--- src/rtl/hist_pass_sequencer_pkg.sv ---
// Shared types for the histogram two-pass sequencer.
// State encoding and the fixed image-memory read latency.
package hist_pkg;

  typedef enum logic [2:0] {
    IDLE,
    CLEAR,
    PASS1,
    DRAIN1,
    PASS2,
    DRAIN2
  } state_e;

  localparam int RD_LAT = 1;

endpackage

--- src/rtl/hist_pass_sequencer_if.sv ---
// Control/status bundle between the sequencer, the image memory,
// the histogram bank and the output writer.
interface hist_pass_sequencer_if #(
  parameter int ADDR_W = 12,
  parameter int BIN_AW = 8
);

  logic              start;
  logic              abort;
  logic              rd_en;
  logic [ADDR_W-1:0] pix_addr;
  logic              hist_clr;
  logic [BIN_AW-1:0] clr_addr;
  logic              acc_en;
  logic              we;
  logic [ADDR_W-1:0] wr_addr;
  logic              enable;
  logic              busy;
  logic              done;
  logic              reallydone;

  modport master (
    output start, abort,
    input  rd_en, pix_addr, hist_clr,
    input  clr_addr, acc_en, we, wr_addr,
    input  enable, busy, done, reallydone
  );

  modport slave (
    input  start, abort,
    output rd_en, pix_addr, hist_clr,
    output clr_addr, acc_en, we, wr_addr,
    output enable, busy, done, reallydone
  );

endinterface

--- src/rtl/hist_pass_sequencer_addr_counter.sv ---
// Up-counter with synchronous load-zero that holds at a terminal value.
// Shared by the bin-clear sweep and both pixel passes.
module hist_addr_counter #(
  parameter int W = 12
) (
  input  logic         clk,
  input  logic         rst,
  input  logic         clr,
  input  logic         en,
  input  logic [W-1:0] last,
  output logic [W-1:0] cnt,
  output logic         term
);

  logic [W-1:0] cnt_q;
  logic [W-1:0] cnt_d;

  assign cnt  = cnt_q;
  assign term = (cnt_q == last);

  always_comb begin
    cnt_d = cnt_q;
    if (clr) begin
      cnt_d = '0;
    end else if (en && !term) begin
      cnt_d = cnt_q + W'(1);
    end
  end

  always_ff @(posedge clk or posedge rst) begin
    if (rst) cnt_q <= '0;
    else     cnt_q <= cnt_d;
  end

endmodule

--- src/rtl/hist_pass_sequencer.sv ---
// Two-pass frame sequencer: clear bins, accumulate histogram,
// then stream the image again through the output mux.
module hist_pass_sequencer
  import hist_pkg::*;
#(
  parameter int NUM_PIXELS = 4096,
  parameter int ADDR_W     = 12,
  parameter int BINS       = 256,
  parameter int BIN_AW     = 8
) (
  input  logic                  clk,
  input  logic                  rst,
  hist_pass_sequencer_if.slave  bus
);

  localparam int CW =
    (ADDR_W > BIN_AW) ? ADDR_W : BIN_AW;
  localparam logic [CW-1:0] PIX_LAST =
    CW'(NUM_PIXELS - 1);
  localparam logic [CW-1:0] BIN_LAST =
    CW'(BINS - 1);

  state_e            state_q, state_d;
  logic              rd_q, rd_d;
  logic              p2_q, p2_d;
  logic [ADDR_W-1:0] wa_q, wa_d;

  logic          cnt_clr;
  logic          cnt_en;
  logic [CW-1:0] cnt_last;
  logic [CW-1:0] cnt;
  logic          term;
  logic          in_pass;

  hist_addr_counter #(.W(CW)) u_cnt (
    .clk  (clk),
    .rst  (rst),
    .clr  (cnt_clr),
    .en   (cnt_en),
    .last (cnt_last),
    .cnt  (cnt),
    .term (term)
  );

  always_comb begin
    state_d  = state_q;
    cnt_clr  = 1'b0;
    cnt_en   = 1'b0;
    cnt_last = PIX_LAST;
    unique case (state_q)
      IDLE: begin
        cnt_clr = 1'b1;
        if (bus.start) state_d = CLEAR;
      end
      CLEAR: begin
        cnt_en   = 1'b1;
        cnt_last = BIN_LAST;
        if (term) begin
          state_d = PASS1;
          cnt_clr = 1'b1;
        end
      end
      PASS1: begin
        cnt_en = 1'b1;
        if (term) begin
          state_d = DRAIN1;
          cnt_clr = 1'b1;
        end
      end
      DRAIN1: begin
        state_d = PASS2;
        cnt_clr = 1'b1;
      end
      PASS2: begin
        cnt_en = 1'b1;
        if (term) begin
          state_d = DRAIN2;
          cnt_clr = 1'b1;
        end
      end
      DRAIN2: begin
        state_d = IDLE;
        cnt_clr = 1'b1;
      end
      default: begin
        state_d = IDLE;
        cnt_clr = 1'b1;
      end
    endcase
    // abort wins over start and over any pass progress
    if (bus.abort) begin
      state_d = IDLE;
      cnt_clr = 1'b1;
    end
  end

  always_comb begin
    in_pass      = (state_q == PASS1) ||
                   (state_q == PASS2);
    bus.rd_en    = in_pass;
    bus.pix_addr = in_pass ? cnt[ADDR_W-1:0] : '0;
    bus.hist_clr = (state_q == CLEAR);
    bus.clr_addr = (state_q == CLEAR) ?
                   cnt[BIN_AW-1:0] : '0;
    bus.enable   = (state_q == PASS2) ||
                   (state_q == DRAIN2);
    bus.busy     = (state_q != IDLE);
    bus.done     = (state_q == DRAIN1);
    bus.reallydone = (state_q == DRAIN2);
    rd_d = in_pass && !bus.abort;
    p2_d = (state_q == PASS2);
    wa_d = bus.pix_addr;
    bus.acc_en  = rd_q && !p2_q;
    bus.we      = rd_q && p2_q;
    bus.wr_addr = wa_q;
  end

  always_ff @(posedge clk or posedge rst) begin
    if (rst) begin
      state_q <= IDLE;
      rd_q    <= 1'b0;
      p2_q    <= 1'b0;
      wa_q    <= '0;
    end else begin
      state_q <= state_d;
      rd_q    <= rd_d;
      p2_q    <= p2_d;
      wa_q    <= wa_d;
    end
  end

endmodule

--- src/flat_wrapper.sv ---
// flat-port wrapper written by rule: the top's interface ports become plain ports
module hist_pass_sequencer_flat import hist_pkg::*;
#(
  parameter int NUM_PIXELS = 4096,
  parameter int ADDR_W     = 12,
  parameter int BINS       = 256,
  parameter int BIN_AW     = 8
)
  (clk, rst, bus_start, bus_abort, bus_rd_en, bus_pix_addr, bus_hist_clr, bus_clr_addr, bus_acc_en, bus_we, bus_wr_addr, bus_enable, bus_busy, bus_done, bus_reallydone);
  hist_pass_sequencer_if #(.ADDR_W(ADDR_W), .BIN_AW(BIN_AW)) bus_i ();
  input  logic clk;
  input  logic rst;
  input wire logic [$bits(bus_i.start)-1:0] bus_start;
  input wire logic [$bits(bus_i.abort)-1:0] bus_abort;
  output wire logic [$bits(bus_i.rd_en)-1:0] bus_rd_en;
  output wire logic [$bits(bus_i.pix_addr)-1:0] bus_pix_addr;
  output wire logic [$bits(bus_i.hist_clr)-1:0] bus_hist_clr;
  output wire logic [$bits(bus_i.clr_addr)-1:0] bus_clr_addr;
  output wire logic [$bits(bus_i.acc_en)-1:0] bus_acc_en;
  output wire logic [$bits(bus_i.we)-1:0] bus_we;
  output wire logic [$bits(bus_i.wr_addr)-1:0] bus_wr_addr;
  output wire logic [$bits(bus_i.enable)-1:0] bus_enable;
  output wire logic [$bits(bus_i.busy)-1:0] bus_busy;
  output wire logic [$bits(bus_i.done)-1:0] bus_done;
  output wire logic [$bits(bus_i.reallydone)-1:0] bus_reallydone;
  assign bus_i.start = bus_start;
  assign bus_i.abort = bus_abort;
  assign bus_rd_en = bus_i.rd_en;
  assign bus_pix_addr = bus_i.pix_addr;
  assign bus_hist_clr = bus_i.hist_clr;
  assign bus_clr_addr = bus_i.clr_addr;
  assign bus_acc_en = bus_i.acc_en;
  assign bus_we = bus_i.we;
  assign bus_wr_addr = bus_i.wr_addr;
  assign bus_enable = bus_i.enable;
  assign bus_busy = bus_i.busy;
  assign bus_done = bus_i.done;
  assign bus_reallydone = bus_i.reallydone;
  hist_pass_sequencer #(.NUM_PIXELS(NUM_PIXELS), .ADDR_W(ADDR_W), .BINS(BINS), .BIN_AW(BIN_AW)) u_core (.clk(clk), .rst(rst), .bus(bus_i));
endmodule
--- config.mk ---
export PLATFORM = asap7
export DESIGN_NAME = hist_pass_sequencer_flat
export DESIGN_NICKNAME = d
export VERILOG_FILES = /design/src/rtl/hist_pass_sequencer_pkg.sv /design/src/rtl/hist_pass_sequencer_if.sv /design/src/rtl/hist_pass_sequencer_addr_counter.sv /design/src/rtl/hist_pass_sequencer.sv /design/src/flat_wrapper.sv
export SDC_FILE = /design/constraint.sdc
export NUM_CORES = 1
export LEC_CHECK = 0
export BUFFER_PORTS_ARGS = -buffer_cell BUFx4_ASAP7_75t_R
export CORE_ASPECT_RATIO = 1.5
export CORE_MARGIN = 1.5
export CORE_UTILIZATION = 26
export CORNER = BC
export DETAILED_ROUTE_END_ITERATION = 6
export GPL_TIMING_DRIVEN = 0
export PLACE_DENSITY_LB_ADDON = 0.12
export SYNTH_ARGS = -nofsm -noshare
export SYNTH_HDL_FRONTEND = slang
export SYNTH_SLANG_ARGS = --single-unit
--- constraint.sdc ---
# times in ps, capacitances in fF
create_clock -name clk -period 380 [get_ports clk]
set_clock_uncertainty 20 [all_clocks]
set_input_delay 19 -clock clk [delete_from_list [all_inputs] [get_ports clk]]
set_output_delay 19 -clock clk [all_outputs]
set_load 1 [all_outputs]
==> run_results.csv, run 1 <==
group,metric,value,unit
route,route.vias.total,1411,
synth,yosysWarnings,1,
route,via_per_inst,4.64,
global_route,track_usage,3.81,%
sta,fin_ws,98.2,ps
sta,relSlewSlack,43.5,%
global_route,grt_pass1_vias,1419,
critical_path,critPathMaxStageDelay,39,ps
status,status,"finished, final reports clean",
pwr,power,0.000192,W
critical_path,worstPathRequired,341,ps
pwr,p_leak,14.9,nW
cts,htreeDepth,2,
sta,report.final.hold_viol_count,0,
cts,cts-buffers-inserted,5,
place,dpl.cell_count,292,
cts,cts_tree,"done",
critical_path,path_depth,7,
pwr,peakVddDrop,0.00183,V
cts,postCtsHoldBufs,4,
synth,synth-seq-cells,29,
cells_and_area,final_area,30.1,um^2
route,wl_per_cell,1.38,um
global_route,grt_max_degree,30,
place,io_buffers,43,
critical_path,cp.arrival,243,ps
route,antenna_left,0,
cells_and_area,instances_no_fill,304,
cells_and_area,drive_gt1_share,39.7,%
route,routed_wl,421,um
cells_and_area,layout_commonest_cell,"BUFx4",
sta,fin_crit,282,ps
min_path,hold_path_class,"input port to flip-flop",
cts,clockRootBuffer,"BUFx4",
place,place_ws,120,ps
cts,clk_latency,40,ps
place,hpwl,331,um
sta,slew_viol_final,0,
global_route,grt_overflow,0,
sta,fmax,3.55,GHz
critical_path,ff2ff_path_depth,6,
critical_path,path_class,"flip-flop to primary output",
min_path,min_path_cells,4,
cells_and_area,design.final.nets,227,
critical_path,crit_top_cell,"BUFx2",
cells_and_area,synthToLayoutAreaGrowth,44.7,%
floorplan,die_w,10.3,um
critical_path,crit_family,"buffers and inverters",
synth,synth_area,20.8,um^2
sta,tns,0,ps
sta,finalCritPeriodShare,74.2,%
synth,syn_avg_cell_area,0.147,um^2
place,gp_congestion,0.484,
flow_run,cap_violations,0,
route,drtIter0Drc,9,
floorplan,dieArea,144,um^2
critical_path,path_cells,"BUFx2 > INVx1 > AND2x2 > OAI21x1 > BUFx2 > NOR2x1 > BUFx4",
floorplan,ios,44,
cts,clock-sinks,29,
cts,clk_path_buf_depth,2,
floorplan,die_h,13.9,um
global_route,grt_pass1_wl,685,um
pwr,pwr_density_cell,6370,nW/um^2
synth,synth.distinct_cells,23,
floorplan,rows,40,
floorplan,start_util,26.6,%
cells_and_area,insertedDiodeCount,0,
cells_and_area,final_cell_mix,"BUFx4, DFFASRHQNx1, TIEHIx1",
cts,ctsResizeCount,0,
critical_path,endpoint_kind,"primary output",
sta,rsz0062_at_grt,"false",
critical_path,crit_buf_inv,4,
sta,worstMarginPinSlew,181,ps
critical_path,path_max_fanout,10,
cts,post-cts-setup-buffers,0,
synth,synthCells,141,
route,drc,0,
place,placed_cell_area,28.7,um^2
floorplan,design.core.area,78.1,um^2
sta,setup_viol,0,
synth,yosysSeqAreaShare,52.9,%
route,dr.pass1.iters,2,
cells_and_area,n_fill_cell,445,
critical_path,cp_slowest_cell,"DFFASRHQNx1",
critical_path,crit_path_start_kind,"flip-flop",
cts,path_clk_slew,14,ps
## per-layer routing
metal  wire (um)  global-route usage [%]  share of wire, %
M7             0                       0                 0
M6             0                       0                 0
M5            23                    1.88               5.5
M4            29                    1.76               6.9
M3           211                    7.94                50
M2           156                    7.06                37
## where the power goes
| part | switching, W | internal [W] | total (W) |
|---|---|---|---|
| clock | 0.0000393 | 0.0000699 | 0.000109 |
| combinational | 0.0000117 | 0.00000696 | 0.0000186 |
| sequential | 0.000000180 | 0.0000636 | 0.0000638 |
## state kept, by name (all words and copies together), names as in the netlist
signal,flops
u_core.bus.wr_addr,12
u_core.p2_q,1
u_core.rd_q,1
u_core.u_cnt.cnt,12
u_core.state_q,3
## synth_stat cells
cell	instances	share of area, %
INVx1	20	4.2
BUFx3	2	0.84
OR5x1	2	1.1
OA211x2	2	1.1
AO21x2	1	0.49
AND3x1	13	5.5
DFFASRHQNx1	29	53
AO31x2	1	1.1
NAND2x1	7	2.9
OAI21x1	4	2.2
AND2x2	9	3.8
OA21x2	3	1.5
OR2x2	1	0.42
BUFx6f	1	0.70
BUFx2	8	2.8
AND2x4	1	0.70
OR4x1	3	1.5
TIEHIx1	1	0.21
XOR2x2	5	3.9
AO32x1	1	0.56
OR3x1	4	1.7
AOI21x1	1	0.56
NOR2x1	22	9.3
## cell type report
type                            count  area, um^2  share of cell area [%]
Timing Repair Buffer               47        4.68                    15.6
Sequential cell                    29        11.0                    36.6
Inverter                           20       0.875                    2.91
Tie cell                           29        1.27                    4.22
Clock buffer                        8        1.05                    3.49
Tap cell                           80        2.33                    7.76
Buffer                             11       0.904                    3.01
Multi-Input combinational cell     80        7.96                    26.5
## logic make-up after synthesis
| logic type | count (synthesis) | share of synthesized area (%) |
|---|---|---|
| AOI/OAI and AO/OA | 13 | 7.58 |
| and+or+nand+nor | 62 | 26.9 |
| xor gates and xnor gates | 5 | 3.86 |
| DFF | 29 | 52.9 |
| buffers and inverters | 31 | 8.56 |
| other | 1 | 0.211 |
## metrics by stage
step	utilization (%)	hold slack (ps)
2_1_floorplan	-	-5.25
3_3_place_gp	36.8	12.7
3_5_place_dp	36.8	13.1
4_1_cts	38.5	4.88
5_1_grt	38.5	5.48
6_report	38.5	6.14
## tightest hold or removal path: cells and delay by family
| family | cells | cell delay (ps) |
|---|---|---|
| AOI/OAI and AO/OA | 2 | 32 |
| buffers and inverters | 2 | 27 |
## final timing paths
| path | from | endpoint | slack, ps |
|---|---|---|---|
| max | u_core.state_q[2] | bus_pix_addr[7] | 98 |
| min | bus_start | u_core.state_q[0] | 6 |
| max reg2reg | u_core.u_cnt.cnt[3] | u_core.u_cnt.cnt[11] | 117 |
| min reg2reg | u_core.u_cnt.cnt[11] | u_core.bus.wr_addr[11] | 28 |
| max in group asynchronous | rst | u_core.u_cnt.cnt[6] | 303 |
| min in group asynchronous | rst | u_core.bus.wr_addr[11] | 8 |
(Power assumes the default switching activity.)
==> run 2, diff against run 1 <==
--- a/config.mk
+++ b/config.mk
@@ -5,6 +5,7 @@
 export SDC_FILE = /design/constraint.sdc
 export NUM_CORES = 1
 export LEC_CHECK = 0
+export ABC_AREA = 1
 export BUFFER_PORTS_ARGS = -buffer_cell BUFx4_ASAP7_75t_R
 export CORE_ASPECT_RATIO = 1.5
 export CORE_MARGIN = 1.5
==> constraint.sdc (replaced) <==
# times in ps, capacitances in fF
create_clock -name clk -period 230 [get_ports clk]
set_clock_uncertainty 20 [all_clocks]
set_input_delay 11.5 -clock clk [delete_from_list [all_inputs] [get_ports clk]]
set_output_delay 11.5 -clock clk [all_outputs]
set_load 1 [all_outputs]
==> run 2 against run 1 <==
Effect of this change:
- register-to-register slack got worse by 110 ps
- count of clock-buffer cells in the layout unchanged
- die area rose by 7.9%
- synthesized cell count is 13% higher
- critical path depth stayed put
- non-clock buffer count grew 3
- flip-flop and latch count unchanged
==> run_results.csv, run 2 <==
group,metric,value,unit
synth,synthSimpleGateAreaFrac,34.7,%
floorplan,design.core.area,86.3,um^2
synth,yosysWarnings,1,
floorplan,start_util,26.6,%
synth,ys.flop_type,"DFFASRHQNx1",
critical_path,ff2ff_path_depth,8,
cts,clockRootBuffer,"BUFx4",
sta,rsz0062_at_grt,"true",
status,status,"finished, final reports clean",
min_path,min_path_cells,5,
global_route,grt_max_degree,30,
global_route,grt_overflow,0,
floorplan,die_h,14.5,um
cells_and_area,final_area,33.5,um^2
cells_and_area,final_cell_mix,"BUFx4, NOR2x1, DFFASRHQNx1, TIEHIx1, INVx1",
synth,synth_fa_ha_area_share,0,%
place,place_ws,8.82,ps
route,drtIter0Drc,18,
synth,async_flop_share,100,%
sta,setup_viol,0,
cts,path_clk_slew,14,ps
synth,synthMostInstantiatedCell,"NOR2x1",
cts,htreeDepth,2,
cts,cts-buffers-inserted,5,
global_route,track_usage,4.00,%
place,io_buffers,43,
place,placed_cell_area,31.1,um^2
critical_path,worstPathRequired,199,ps
synth,synthCells,159,
cts,cts_tree,"done",
floorplan,rows,42,
min_path,hold_path_class,"input port to flip-flop",
synth,synth_comb_area_leader,"simple AND/OR/NAND/NOR gates",
route,via_per_inst,4.66,
cells_and_area,design.final.nets,255,
critical_path,path_cells,"BUFx6f > INVx2 > NOR2x1 > OAI21x1 > BUFx3 > NOR2x1 > BUFx4",
route,drc,0,
synth,synth-seq-cells,29,
cells_and_area,n_fill_cell,471,
sta,worstMarginPinSlew,183,ps
sta,relSlewSlack,42.8,%
synth,syn_avg_cell_area,0.145,um^2
cells_and_area,layout_commonest_cell,"BUFx4",
critical_path,path_class,"flip-flop to primary output",
sta,slew_viol_final,0,
route,routed_wl,478,um
global_route,grt_pass1_wl,755,um
critical_path,cp_slowest_cell,"DFFASRHQNx1",
route,dr.pass1.iters,2,
critical_path,crit_top_cell,"NOR2x1",
synth,synth_area,23.0,um^2
synth,yosysSeqAreaShare,47.8,%
sta,fin_crit,224,ps
pwr,power,0.000680,W
cells_and_area,insertedDiodeCount,0,
global_route,grt_pass1_vias,1532,
cts,clk_latency,41,ps
pwr,pwr_density_cell,20300,nW/um^2
sta,fmax,4.47,GHz
route,route.vias.total,1566,
floorplan,dieArea,155,um^2
place,gp_congestion,0.484,
sta,report.final.hold_viol_count,0,
critical_path,endpoint_kind,"primary output",
synth,synth.area.top_cells,"DFFASRHQNx1, NOR2x1, NAND2x1, INVx1, OAI21x1",
synth,synth.distinct_cells,27,
sta,finalCritPeriodShare,97.2,%
critical_path,path_max_fanout,5,
pwr,peakVddDrop,0.00477,V
synth,synth_common_cells,"NOR2x1, DFFASRHQNx1, INVx1",
synth,yosysTopAreaCell,"DFFASRHQNx1",
synth,synth_compound_area_share,6.79,%
floorplan,ios,44,
sta,fin_ws,6.34,ps
cts,clock-sinks,29,
flow_run,cap_violations,0,
pwr,p_leak,17.1,nW
floorplan,die_w,10.7,um
place,hpwl,364,um
critical_path,crit_path_start_kind,"flip-flop",
synth,synth_xor_area_share,2.79,%
route,wl_per_cell,1.42,um
critical_path,cp.arrival,192,ps
critical_path,critPathMaxStageDelay,43,ps
cells_and_area,synthToLayoutAreaGrowth,45.5,%
route,antenna_left,0,
cells_and_area,drive_gt1_share,37.3,%
synth,synth_top_area_share,47.8,%
cts,clk_path_buf_depth,2,
run 2: per-stage QoR:
stage | TNS [ps] | std cells | hold WS [ps] | utilization [%]
after floorplan | 0 | 187 | -12.8 | -
after global placement | 0 | 314 | 8.21 | 36.0
after detailed placement | 0 | 314 | 7.94 | 36.0
after CTS | 0 | 327 | 0.494 | 37.8
after global routing | -4.30 | 336 | 0.804 | 38.8
final | 0 | 336 | 1.85 | 38.8
run 2: worst paths after layout:
check	start	to	slack (ps)
max in group asynchronous	rst	u_core.rd_q	161
setup / recovery	u_core.state_q[2]	bus_pix_addr[7]	6
setup reg to reg	u_core.state_q[2]	u_core.u_cnt.cnt[2]	10
min in group asynchronous	rst	u_core.bus.wr_addr[8]	3
hold / removal	bus_abort	u_core.rd_q	2
hold reg to reg	u_core.u_cnt.cnt[9]	u_core.bus.wr_addr[9]	31
run 2: report_power, final:
group	internal, W	leakage [nW]	total [W]	switching [W]
clock network	0.000120	0.913	0.000187	0.0000675
logic	0.000148	13.3	0.000343	0.000195
registers	0.000135	2.91	0.000150	0.0000151
run 2: layer usage:
| metal | wire [um] | GRT usage (%) | up-vias |
|---|---|---|---|
| M7 | 0 | 0 | - |
| M6 | 0 | 0 | 0 |
| M5 | 23 | 1.87 | 0 |
| M4 | 29 | 1.88 | 31 |
| M3 | 266 | 8.81 | 63 |
| M2 | 159 | 6.83 | 846 |
| M1 | - | - | 626 |
run 2: logic make-up after synthesis:
logic type             after synthesis
other                                1
buffers and inverters               31
XOR/XNOR                             4
AO/OA/AOI/OAI                       14
flip-flops                          29
AND/OR/NAND/NOR                     80
run 2: critical path, delay by kind of cell (launching register included):
family | cells | cell delay [ps]
AO/OA/AOI/OAI | 1 | 17
flip-flops | 1 | 43
AND/OR/NAND/NOR | 2 | 21
buffers and inverters | 4 | 69
run 2: what timing repair did:
item	CTS	global route
resized for setup	3	6
cloned	0	1
setup buffers	1	8
endpoints found under the hold margin	9	0
endpoints found under the setup margin	10	14
hold buffers	4	0
pin swaps	1	2
run 2: final cells by class:
cell class / count / area, um^2 / share of cell area (%)
Sequential cell: 29 / 11.0 / 32.9
Multi-Input combinational cell: 98 / 10.2 / 30.5
Timing Repair Buffer: 57 / 5.61 / 16.8
Tap cell: 84 / 2.45 / 7.32
Inverter: 27 / 1.27 / 3.79
Tie cell: 29 / 1.27 / 3.79
Clock buffer: 8 / 1.09 / 3.27
Buffer: 4 / 0.583 / 1.74
